## src/rtl/opentdc_event_fifo_if.sv

```systemverilog
// Capture/readout bundle between the TDC front end, the event FIFO and the Wishbone decoder.
// The producer and consumer side (master) drive the strobes; the FIFO (slave) returns the head entry and status.
interface opentdc_event_fifo_if #(
  parameter int unsigned DEPTH    = 8,
  parameter int unsigned FINE_W   = 8,
  parameter int unsigned COARSE_W = 24
);
  localparam int unsigned CNT_W  = $clog2(DEPTH) + 1;
  localparam int unsigned DATA_W = FINE_W + COARSE_W;

  logic                en_i;
  logic [COARSE_W-1:0] coarse_i;
  logic                evt_i;
  logic [FINE_W-1:0]   fine_i;
  logic                rd_i;
  logic                clr_i;
  logic [DATA_W-1:0]   data_o;
  logic                valid_o;
  logic [CNT_W-1:0]    count_o;
  logic                overflow_o;
  logic [7:0]          lost_o;

  modport master (
    output en_i, coarse_i, evt_i, fine_i, rd_i, clr_i,
    input  data_o, valid_o, count_o, overflow_o, lost_o
  );

  modport slave (
    input  en_i, coarse_i, evt_i, fine_i, rd_i, clr_i,
    output data_o, valid_o, count_o, overflow_o, lost_o
  );
endinterface

```

## src/rtl/opentdc_event_fifo.sv

```systemverilog
// Show-ahead timestamp FIFO: tags each fine code with the coarse time, buffers it for Wishbone
// readout, and counts events dropped while full.
module opentdc_event_fifo #(
  parameter int unsigned DEPTH    = 8,
  parameter int unsigned FINE_W   = 8,
  parameter int unsigned COARSE_W = 24
) (
  input logic                 clk_i,
  input logic                 rst_n_i,
  opentdc_event_fifo_if.slave bus
);
  localparam int unsigned PTR_W  = $clog2(DEPTH);
  localparam int unsigned CNT_W  = PTR_W + 1;
  localparam int unsigned DATA_W = FINE_W + COARSE_W;
  localparam int unsigned LOST_W = 8;

  logic [DATA_W-1:0] mem_q [DEPTH];
  logic [PTR_W-1:0]  wr_ptr_q, wr_ptr_d;
  logic [PTR_W-1:0]  rd_ptr_q, rd_ptr_d;
  logic [CNT_W-1:0]  count_q, count_d;
  logic [DATA_W-1:0] data_q, data_d;
  logic              valid_q, valid_d;
  logic              ovf_q, ovf_d;
  logic [LOST_W-1:0] lost_q, lost_d;

  logic              full;
  logic              attempt;
  logic              push;
  logic              pop;
  logic              drop;
  logic [DATA_W-1:0] entry;

  // Next-state: clear overrides push/pop; the head register is refilled from the new read pointer.
  always_comb begin
    entry    = {bus.coarse_i, bus.fine_i};
    full     = (count_q == CNT_W'(DEPTH));
    attempt  = bus.evt_i & bus.en_i;
    pop      = bus.rd_i & valid_q;
    push     = attempt & (~full | bus.rd_i);
    drop     = attempt & full & ~bus.rd_i;

    wr_ptr_d = wr_ptr_q;
    rd_ptr_d = rd_ptr_q;
    count_d  = count_q;
    data_d   = data_q;
    valid_d  = valid_q;
    ovf_d    = ovf_q;
    lost_d   = lost_q;

    if (bus.clr_i) begin
      wr_ptr_d = '0;
      rd_ptr_d = '0;
      count_d  = '0;
      data_d   = '0;
      valid_d  = 1'b0;
      ovf_d    = 1'b0;
      lost_d   = '0;
    end else begin
      wr_ptr_d = wr_ptr_q + PTR_W'(push);
      rd_ptr_d = rd_ptr_q + PTR_W'(pop);
      count_d  = count_q + CNT_W'(push) - CNT_W'(pop);
      valid_d  = (count_d != '0);
      if (drop) begin
        ovf_d = 1'b1;
        if (lost_q != '1) lost_d = lost_q + LOST_W'(1);
      end
      // A single remaining entry that is being written this cycle is not in memory yet.
      if (count_d == '0)                          data_d = '0;
      else if (push && (count_d == CNT_W'(1)))    data_d = entry;
      else                                        data_d = mem_q[rd_ptr_d];
    end
  end

  always_ff @(posedge clk_i) begin
    if (!rst_n_i) begin
      wr_ptr_q <= '0;
      rd_ptr_q <= '0;
      count_q  <= '0;
      data_q   <= '0;
      valid_q  <= 1'b0;
      ovf_q    <= 1'b0;
      lost_q   <= '0;
    end else begin
      wr_ptr_q <= wr_ptr_d;
      rd_ptr_q <= rd_ptr_d;
      count_q  <= count_d;
      data_q   <= data_d;
      valid_q  <= valid_d;
      ovf_q    <= ovf_d;
      lost_q   <= lost_d;
    end
  end

  // Storage carries no reset; only occupied slots are ever presented.
  always_ff @(posedge clk_i) begin
    if (rst_n_i && !bus.clr_i && push) mem_q[wr_ptr_q] <= entry;
  end

  assign bus.data_o     = data_q;
  assign bus.valid_o    = valid_q;
  assign bus.count_o    = count_q;
  assign bus.overflow_o = ovf_q;
  assign bus.lost_o     = lost_q;
endmodule

```

## src/flat_wrapper.sv

```systemverilog
// flat-port wrapper written by rule: the top's interface ports become plain ports
module opentdc_event_fifo_flat 
#(
  parameter int unsigned DEPTH    = 8,
  parameter int unsigned FINE_W   = 8,
  parameter int unsigned COARSE_W = 24
)
  (clk_i, rst_n_i, bus_en_i, bus_coarse_i, bus_evt_i, bus_fine_i, bus_rd_i, bus_clr_i, bus_data_o, bus_valid_o, bus_count_o, bus_overflow_o, bus_lost_o);
  opentdc_event_fifo_if #(.DEPTH(DEPTH), .FINE_W(FINE_W), .COARSE_W(COARSE_W)) bus_i ();
  input logic clk_i;
  input logic rst_n_i;
  input wire logic [$bits(bus_i.en_i)-1:0] bus_en_i;
  input wire logic [$bits(bus_i.coarse_i)-1:0] bus_coarse_i;
  input wire logic [$bits(bus_i.evt_i)-1:0] bus_evt_i;
  input wire logic [$bits(bus_i.fine_i)-1:0] bus_fine_i;
  input wire logic [$bits(bus_i.rd_i)-1:0] bus_rd_i;
  input wire logic [$bits(bus_i.clr_i)-1:0] bus_clr_i;
  output wire logic [$bits(bus_i.data_o)-1:0] bus_data_o;
  output wire logic [$bits(bus_i.valid_o)-1:0] bus_valid_o;
  output wire logic [$bits(bus_i.count_o)-1:0] bus_count_o;
  output wire logic [$bits(bus_i.overflow_o)-1:0] bus_overflow_o;
  output wire logic [$bits(bus_i.lost_o)-1:0] bus_lost_o;
  assign bus_i.en_i = bus_en_i;
  assign bus_i.coarse_i = bus_coarse_i;
  assign bus_i.evt_i = bus_evt_i;
  assign bus_i.fine_i = bus_fine_i;
  assign bus_i.rd_i = bus_rd_i;
  assign bus_i.clr_i = bus_clr_i;
  assign bus_data_o = bus_i.data_o;
  assign bus_valid_o = bus_i.valid_o;
  assign bus_count_o = bus_i.count_o;
  assign bus_overflow_o = bus_i.overflow_o;
  assign bus_lost_o = bus_i.lost_o;
  opentdc_event_fifo #(.DEPTH(DEPTH), .FINE_W(FINE_W), .COARSE_W(COARSE_W)) u_core (.clk_i(clk_i), .rst_n_i(rst_n_i), .bus(bus_i));
endmodule
```

## config.mk

```make
export PLATFORM = asap7
export DESIGN_NAME = opentdc_event_fifo_flat
export DESIGN_NICKNAME = d
export VERILOG_FILES = /design/src/rtl/opentdc_event_fifo_if.sv /design/src/rtl/opentdc_event_fifo.sv /design/src/flat_wrapper.sv
export SDC_FILE = /design/constraint.sdc
export NUM_CORES = 1
export LEC_CHECK = 0
export BUFFER_PORTS_ARGS = -buffer_cell BUFx2_ASAP7_75t_R
export CAP_MARGIN = 20
export CORE_ASPECT_RATIO = 0.9
export CORE_MARGIN = 3
export CORE_UTILIZATION = 58
export CORNER = TC
export DETAILED_ROUTE_END_ITERATION = 16
export PLACE_DENSITY = 0.82
export SYNTH_ARGS = -nofsm -noshare
export SYNTH_HDL_FRONTEND = slang
export SYNTH_SLANG_ARGS = --single-unit
```

## constraint.sdc

```tcl
# times in ps, capacitances in fF
create_clock -name clk_i -period 980 [get_ports clk_i]
set_input_delay 196 -clock clk_i [delete_from_list [all_inputs] [get_ports clk_i]]
set_output_delay 196 -clock clk_i [all_outputs]
set_load 2 [all_outputs]
```

==> results of run 1 <==
critical path, delay by kind of cell:
kind	cells	cell delay [ps]
AO/OA/AOI/OAI	3	220
XOR/XNOR	2	63
adder cells (fa/ha/maj)	1	27
buffers and inverters	2	47
AND/OR/NAND/NOR	3	120
per-layer routing:
layer,global-route usage [%],up-vias,share of wire (%)
M2,20.3,7636,38
M1,-,5435,-
M5,1.51,0,2.5
M4,2.58,109,14
M3,15.8,1023,46
M7,0,-,0
M6,0,0,0
synth_stat cells, drive strengths merged:
cell type  number  area share (%)
OAI21           1           0.055
AOI21         131             7.2
OA21           67             3.2
AO31            2            0.22
AND5            6            0.33
OA31            1            0.10
NOR2          227             9.4
AOI211          1           0.083
OR3             6            0.25
OA211          32             1.8
NOR3            1           0.076
AND4           66             3.2
INV            56             1.2
OR5             3            0.17
AO21          230             9.6
OR2             3            0.12
NAND2         170             7.1
AND3           44             1.8
DFFHQN        308              43
AND2            9            0.37
FA              1           0.097
XOR2            2            0.15
OR4            68             3.3
XNOR2          10            0.77
AO211           2            0.22
BUF           173             6.6
sequential cells by signal, summed over array words and instances, names as in the netlist:
| register | flops |
|---|---|
| u_core.bus.lost_o | 8 |
| u_core.bus.data_o | 32 |
| u_core.bus.count_o | 4 |
| u_core.wr_ptr_q | 3 |
| u_core.bus.valid_o | 1 |
| u_core.mem_q | 256 |
| u_core.bus.overflow_o | 1 |
| u_core.rd_ptr_q | 3 |
worst max path at each step:
stage          startpoint                               to  slack, ps
3_5_place_dp     bus_rd_i  u_core.bus.data_o[3]$_SDFF_PP0_        284
6_report         bus_rd_i  u_core.bus.data_o[3]$_SDFF_PP0_        373
3_3_place_gp     bus_rd_i  u_core.bus.data_o[3]$_SDFF_PP0_        295
2_1_floorplan    bus_rd_i  u_core.bus.data_o[0]$_SDFF_PP0_        428
4_1_cts          bus_rd_i  u_core.bus.data_o[3]$_SDFF_PP0_        387
5_1_grt          bus_rd_i  u_core.bus.data_o[3]$_SDFF_PP0_        368
placed cells by master (no fill, tap or decap), types with 32 or more instances in the layout:
cell type,synthesis,routed
AOI21x1,131,131
NAND2x1,170,170
AND3x1,44,44
AND4x1,66,66
OA211x2,32,32
OR4x1,68,68
DFFHQNx1,308,307
BUFx8,0,34
OA21x2,67,67
NOR2x1,227,227
BUFx2,129,91
INVx1,51,50
AO21x1,229,227
metrics by stage:
step	instance area (um2)	setup slack (ps)	utilization, %	power (mW)
2_1_floorplan	211	428	-	0.562
3_3_place_gp	208	295	58.4	0.578
3_5_place_dp	209	284	58.4	0.582
4_1_cts	218	387	61.1	0.875
5_1_grt	218	368	61.1	0.895
6_report	218	373	61.1	0.874
power groups by stage:
stage / logic (mW) / clock network (mW) / registers (mW)
2_1_floorplan: 0.122 / 0 / 0.440
3_3_place_gp: 0.136 / 0 / 0.443
3_5_place_dp: 0.139 / 0 / 0.443
4_1_cts: 0.139 / 0.305 / 0.431
5_1_grt: 0.147 / 0.317 / 0.432
6_report: 0.140 / 0.303 / 0.431
kinds of logic after synthesis:
| group | after synthesis | share of synthesized area [%] |
|---|---|---|
| DFF | 308 | 42.6 |
| xor gates and xnor gates | 12 | 0.920 |
| buffers and inverters | 229 | 7.75 |
| adders and majority gates | 1 | 0.0968 |
| and+or+nand+nor | 603 | 26.1 |
| AOI/OAI and AO/OA | 467 | 22.5 |
final cells by class:
class	instances	area (um2)
clock buffers	63	9.08
clock inverters	3	0.262
fillers	1737	139
inverters	56	2.57
multi-input cells	1083	105
flip-flops and latches	308	89.8
well taps	132	3.85
repair buffers	100	7.77
==> flow_summary.yaml, run 1 <==
run:
  maxCapViolCount: 0
cells_and_area:
  stdcell_count: 1745
  drive_gt1_share_pct: 18.8
  diodes: 0
  nets: 1625
  syn2layout_area_growth_pct: 3.44
die:
  io_pins: 84
  dieArea_um2: 628
  coreArea_um2: 357
  rows: 66
  die_w_um: 26.1
  initial_core_util_pct: 59.0
  die_h_um: 24.1
placed_design:
  dp_hpwl_mm: 2.55
  port_buffers: 83
  gp_congestion: 0.549
  dpl.cell_count: 1679
timing:
  finClkSkew_ps: 6.63
  setup_viol: 0
  final-max-slew-violation-count: 0
  min_period_over_period_pct: 61.9
  fmax_mhz: 1650
  hold_viol_final: 0
  hold_slack_ps: 54.1
  fin_tns_setup_ps: 0
  relSlewSlack_pct: 14.7
  rsz0062_at_grt: "no"
  worst_pin_slew_ps: 273
  min_period_ps: 607
routing:
  wire_per_inst_um: 2.55
  m4_length_um: 606
  ant_nets: 0
  vias: 14200
  drtIter0Drc: 356
  drtPass1Iterations: 4
  drcViolationCount: 0
  drt-m2-wl_mm: 1.71
  drt-vias-per-instance: 8.14
  m3WireLength_mm: 2.03
  drt_wl_total_mm: 4.46
critical_path:
  critical_path_class: "in2reg"
  path_cells: "BUFx2, INVx3, AND5x1, NOR2x1, NAND2x1, FAx1, XNOR2x2, XNOR2x2, AO21x2, OA31x2, OA21x2"
  r2r-start: "u_core.rd_ptr_q[1]$_SDFF_PP0_"
  cp_common_cell: "XNOR2x2"
  end_kind: "flop"
  cp.arrival_ps: 686
  reg2reg_setup_slack_ps: 404
  worstRegToRegCells: 8
  path_max_fanout: 33
  r2r-end: "u_core.bus.data_o[29]$_SDFF_PP0_"
  cpMaxStageDelayCell: "OA31x2"
  cpPeakStageDelay_ps: 108
  cp-start-kind: "input pin"
  cp_data_required_time_ps: 1059
clocking:
  clk_pin_slew_ps: 15
  cts.sinks: 308
  postCtsSetupBuffers: 0
  cts_root_buf: "BUFx4"
  cts_buffers: 37
  clk_path_buf_depth: 3
  cts_resized: 0
  hold_buffers: 0
  cts_tree: "built"
  htreeDepth: 2
  clock_latency_ps: 95
grt:
  grt_pass1_vias: 13100
  grt_overflow: 0
  grt_max_degree: 66
  track_usage_pct: 8.29
  grt_pass1_wl_mm: 6.91
pwr:
  combPwrFrac_pct: 16.0
  power.internal_mw: 0.656
  p_per_area_nw_per_um2: 4010
  p_sw_share_pct: 24.9
  power.switching_mw: 0.218
  p_clk_share_pct: 34.6
  p_leak_nw: 203
  pwr-share-seq_pct: 49.3
  irDropWorstVdd_uv: 1320
logic_synthesis:
  synth_area_per_cell_um2: 0.130
  yosys_register_bits: 308
  netlist_instances: 1620
  synth-seq-area-share_pct: 42.6
  ys.warnings.count: 1
  ys_types: 33
  synth_nets: 1659
  netlist_area_um2: 211
min_path:
  hold_start: "u_core.bus.overflow_o$_SDFFE_PP0P_"
  min_path_type: "reg2reg"
  hold_end: "u_core.bus.overflow_o$_SDFFE_PP0P_"
  holdPathStages: 1
status:
  status: "finished, final reports clean"
(Power assumes the default switching activity.)
==> run 2, diff against run 1 <==
==> constraint.sdc (replaced) <==
# times in ps, capacitances in fF
create_clock -name clk_i -period 570 [get_ports clk_i]
set_input_delay 114 -clock clk_i [delete_from_list [all_inputs] [get_ports clk_i]]
set_output_delay 114 -clock clk_i [all_outputs]
set_load 2 [all_outputs]
==> flow_summary.yaml, run 2 (synthesized netlist as in run 1, its figures left out) <==
routing:
  vias: 14300
  ant_nets: 0
  drtIter0Drc: 312
  drt_wl_total_mm: 4.45
  wire_per_inst_um: 2.54
  drcViolationCount: 0
  drtPass1Iterations: 4
  drt-vias-per-instance: 8.18
critical_path:
  path_max_fanout: 32
  reg2reg_setup_slack_ps: 114
  cpPeakStageDelay_ps: 69
  critPathBufInv: 2
  cp.arrival_ps: 544
  critical_path_class: "reg2reg"
  cpMaxStageDelayCell: "DFFHQNx1"
  path_cells: "INVx2, AND2x2, XNOR2x2, NAND2x1, FAx1, XNOR2x2, XNOR2x2, AO21x2, BUFx3, OA211x2, OA21x2"
  crit_family: "XOR/XNOR gates"
  end_kind: "flop"
  cp-start-kind: "flop"
  cp_common_cell: "XNOR2x2"
  cp_data_required_time_ps: 657
timing:
  min_period_ps: 456
  min_period_over_period_pct: 80.1
  fmax_mhz: 2190
  fin_tns_setup_ps: 0
  rsz0062_at_grt: "no"
  setup_viol: 0
  fin_ws_ps: 114
  finClkSkew_ps: 6.81
  final-max-slew-violation-count: 0
  hold_slack_ps: 43.4
  relSlewSlack_pct: 44.6
  hold_viol_final: 0
  worst_pin_slew_ps: 177
clocking:
  hold_buffers: 0
  postCtsSetupBuffers: 0
  cts_buffers: 37
  clk_path_buf_depth: 3
  cts_resized: 0
  cts_root_buf: "BUFx4"
  htreeDepth: 2
  cts_tree: "built"
  clock_latency_ps: 95
  cts.sinks: 308
  clk_pin_slew_ps: 15
run:
  maxCapViolCount: 0
placed_design:
  placed_area_um2: 210
  dp_hpwl_mm: 2.54
  place_ws_ps: 63.8
  gp_congestion: 0.545
  port_buffers: 83
die:
  die_h_um: 24.1
  rows: 66
  coreArea_um2: 357
  die_w_um: 26.1
  io_pins: 84
  dieArea_um2: 628
  initial_core_util_pct: 59.0
pwr:
  irDropWorstVdd_uv: 2670
  p_leak_nw: 206
  p_per_area_nw_per_um2: 6820
min_path:
  min_path_type: "in2reg"
cells_and_area:
  fillCellCount: 1784
  fin_util_pct: 61.4
  drive_gt1_share_pct: 19.2
  finalInstanceArea_um2: 219
  regMostFlops: "u_core.mem_q"
  syn2layout_area_growth_pct: 3.98
  diodes: 0
  largest_reg_flops: 256
  nets: 1636
  final_common_cell: "DFFHQNx1"
  final_cell_mix: "307 x DFFHQNx1, 227 x NOR2x1, 227 x AO21x1"
grt:
  grt_overflow: 0
  grt_max_degree: 67
  track_usage_pct: 8.21
  grt_pass1_wl_mm: 6.85
  grt_pass1_vias: 12800
status:
  status: "finished, final reports clean"
run 2: cell types whose count changed in the layout (fill, tap and decap cells not counted), sizes merged:
cell | previous run | this run
INV | 59 | 56
BUF | 163 | 175
run 2: layout make-up:
class / count / area, um2 / area share [%]
multi-input combinational: 1083 / 105 / 47.7
sequential: 308 / 89.8 / 41.0
timing repair buffer: 111 / 9.26 / 4.22
clock buffer: 64 / 9.00 / 4.10
tap: 132 / 3.85 / 1.76
inverter: 56 / 2.57 / 1.17
run 2: final timing paths:
kind | from | cells after the start | end
worst max-delay path | u_core.bus.valid_o$_SDFF_PP0_ | 11 | u_core.bus.data_o[4]$_SDFF_PP0_
worst min-delay path | rst_n_i | 2 | u_core.bus.count_o[1]$_SDFF_PP0_
worst max register to register | u_core.bus.valid_o$_SDFF_PP0_ | 11 | u_core.bus.data_o[4]$_SDFF_PP0_
worst min register to register | u_core.bus.overflow_o$_SDFFE_PP0P_ | 1 | u_core.bus.overflow_o$_SDFFE_PP0P_
run 2: worst reg2reg max path, stage by stage (launching register included):
cell and delay [ps]:
DFFHQNx1 69, INVx2 33, AND2x2 28, XNOR2x2 42
NAND2x1 21, FAx1 25, XNOR2x2 34, XNOR2x2 39
AO21x2 29, BUFx3 44, OA211x2 61, OA21x2 25
run 2: metrics by stage:
step | instances | total power, mW
floorplan | 1620 | 0.967
global placement | 1690 | 0.996
detailed placement | 1690 | 0.999
CTS | 1754 | 1.49
global route | 1754 | 1.53
finish | 1754 | 1.49
run 2: where the power goes:
part	leakage, nW	internal (mW)	total, mW	switching (mW)
logic	128	0.127	0.240	0.113
registers	66.7	0.708	0.741	0.0334
clock network	11.6	0.287	0.512	0.225
run 2: per-layer routing:
metal  wire, um  part of all wire, %  up-vias  global-route usage [%]
M7            0                    0        -                       0
M6            0                    0        0                       0
M5          127                  2.9        0                    1.67
M4          591                   13      110                    2.81
M3         2020                   45      950                    15.4
M2         1710                   38     7824                    20.1
M1            -                    -     5456                       -
==> run 3, diff against run 2 <==
--- a/config.mk
+++ b/config.mk
@@ -9,7 +9,7 @@
 export CAP_MARGIN = 20
 export CORE_ASPECT_RATIO = 0.9
 export CORE_MARGIN = 3
-export CORE_UTILIZATION = 58
+export CORE_UTILIZATION = 55
 export CORNER = TC
 export DETAILED_ROUTE_END_ITERATION = 16
 export PLACE_DENSITY = 0.82
==> constraint.sdc (replaced) <==
# times in ps, capacitances in fF
create_clock -name clk_i -period 370 [get_ports clk_i]
set_input_delay 74 -clock clk_i [delete_from_list [all_inputs] [get_ports clk_i]]
set_output_delay 74 -clock clk_i [all_outputs]
set_load 2 [all_outputs]
==> flow_summary.yaml, run 3 (synthesized netlist as in run 1, its figures left out) <==
status:
  status: "complete, but fails checks"
  violations: "setup timing"
timing:
  worst_pin_slew_ps: 135
  fmax_mhz: 2620
  fin_ws_ps: -12.1
  hold_slack_ps: 5.90
  finClkSkew_ps: 5.81
  final-max-slew-violation-count: 0
  rsz0062_at_grt: "yes"
  relSlewSlack_pct: 57.7
  hold_viol_final: 0
  fin_tns_setup_ps: -262
  min_period_over_period_pct: 103
  setup_viol: 32
  min_period_ps: 382
die:
  rows: 67
  die_w_um: 26.6
  dieArea_um2: 654
  initial_core_util_pct: 56.6
  coreArea_um2: 372
  io_pins: 84
  die_h_um: 24.6
placed_design:
  placed_area_um2: 215
  gp_congestion: 0.567
  dp_hpwl_mm: 2.84
  port_buffers: 83
cells_and_area:
  largest_reg_flops: 256
  fillCellCount: 1826
  drive_gt1_share_pct: 21.2
  finalInstanceArea_um2: 224
  fin_util_pct: 60.2
  diodes: 0
  final_common_cell: "DFFHQNx1"
  nets: 1671
  final_cell_mix: "307 x DFFHQNx1, 227 x AO21x1, 226 x NOR2x1"
  syn2layout_area_growth_pct: 6.26
  regMostFlops: "u_core.mem_q"
critical_path:
  critical_path_class: "reg2reg"
  crit_family: "XOR/XNOR gates"
  path_cells: "INVx2, AND2x2, XNOR2x2, NAND2x2, FAx1, XNOR2x2, XNOR2x2, AO21x2, OA31x2, BUFx6f, OA21x2"
  cp_common_cell: "XNOR2x2"
  end_kind: "flop"
  cpMaxStageDelayCell: "DFFHQNx1"
  reg2reg_setup_slack_ps: -12
  critPathBufInv: 2
  cp_data_required_time_ps: 452
  cp.arrival_ps: 464
  cpPeakStageDelay_ps: 61
  cp-start-kind: "flop"
  path_max_fanout: 14
routing:
  drcViolationCount: 0
  drtIter0Drc: 296
  drt-vias-per-instance: 8.03
  drt-m2-wl_mm: 1.70
  drt_wl_total_mm: 4.54
  wire_per_inst_um: 2.53
  ant_nets: 0
  m3WireLength_mm: 2.05
  m4_length_um: 644
  drtPass1Iterations: 4
  vias: 14400
clocking:
  clk_pin_slew_ps: 16
  cts.sinks: 308
  cts_tree: "built"
  clock_latency_ps: 96
  htreeDepth: 2
  cts_buffers: 37
  cts_root_buf: "BUFx4"
  clk_path_buf_depth: 3
grt:
  track_usage_pct: 8.08
  grt_max_degree: 65
  grt_overflow: 0
  grt_pass1_vias: 13100
  grt_pass1_wl_mm: 7.01
pwr:
  pwr-share-seq_pct: 49.3
  p_per_area_nw_per_um2: 10300
  combPwrFrac_pct: 17.0
  p_clk_share_pct: 33.7
  p_sw_share_pct: 24.9
  power.total_mw: 2.32
  irDropWorstVdd_uv: 3810
  power.internal_mw: 1.74
  power.switching_mw: 0.576
  p_leak_nw: 216
run:
  maxCapViolCount: 0
min_path:
  min_path_type: "in2reg"
-- run 3: changes by cell type in the layout (fill, tap and decap cells not counted), sizes merged --
cell	before	now
INV	56	57
BUF	175	210
-- run 3: path summary, 6_finish.rpt --
kind	startpoint	to	cells after the start
max	u_core.bus.valid_o$_SDFF_PP0_	u_core.bus.data_o[6]$_SDFF_PP0_	11
min	bus_clr_i	u_core.bus.count_o[1]$_SDFF_PP0_	3
max reg2reg	u_core.bus.valid_o$_SDFF_PP0_	u_core.bus.data_o[6]$_SDFF_PP0_	11
min reg2reg	u_core.bus.overflow_o$_SDFFE_PP0P_	u_core.bus.overflow_o$_SDFFE_PP0P_	1
-- run 3: routing by layer --
metal | track usage [%] | share of wire, %
M6 | 0 | 0
M7 | 0 | 0
M4 | 2.99 | 14
M2 | 19.5 | 38
M3 | 15.0 | 45
M5 | 1.94 | 3.0
-- run 3: metrics by stage --
step / setup slack (ps) / instances
finish: -12.1 / 1792
CTS: -4.94 / 1792
global route: -19.3 / 1792
detailed placement: -34.5 / 1724
global placement: -27.0 / 1724
floorplan: -28.3 / 1620
-- run 3: area by class of cell --
type | instances | area [um2] | area share [%]
tap | 134 | 3.91 | 1.74
timing repair buffer | 146 | 13.7 | 6.12
clock inverter | 1 | 0.0729 | 0.0326
sequential | 308 | 89.8 | 40.1
clock buffer | 64 | 8.89 | 3.97
inverter | 56 | 2.61 | 1.17
multi-input combinational | 1083 | 105 | 46.9
-- run 3: worst reg2reg max path, stage by stage, from the launching register on --
cell and delay, ps:
DFFHQNx1 61, INVx2 12, AND2x2 22, XNOR2x2 32
NAND2x2 11, FAx1 24, XNOR2x2 43, XNOR2x2 35
AO21x2 32, OA31x2 39, BUFx6f 27, OA21x2 31
-- run 3: power by group through the flow --
stage          Clock, mW  Sequential [mW]  Combinational (mW)
6_report           0.780             1.14               0.394
4_1_cts            0.781             1.14               0.394
3_5_place_dp           0             1.17               0.386
3_3_place_gp           0             1.17               0.381
2_1_floorplan          0             1.17               0.330
5_1_grt            0.816             1.14               0.412
-- run 3: repair_timing --
item | CTS | global route
setup buffers | 1 | 0
gates cloned | 1 | 0
pin swaps | 14 | 10
endpoints found under the hold margin | 1 | 0
setup endpoints to repair | 32 | 32
resized for setup | 6 | 0
hold buffers | 1 | 0
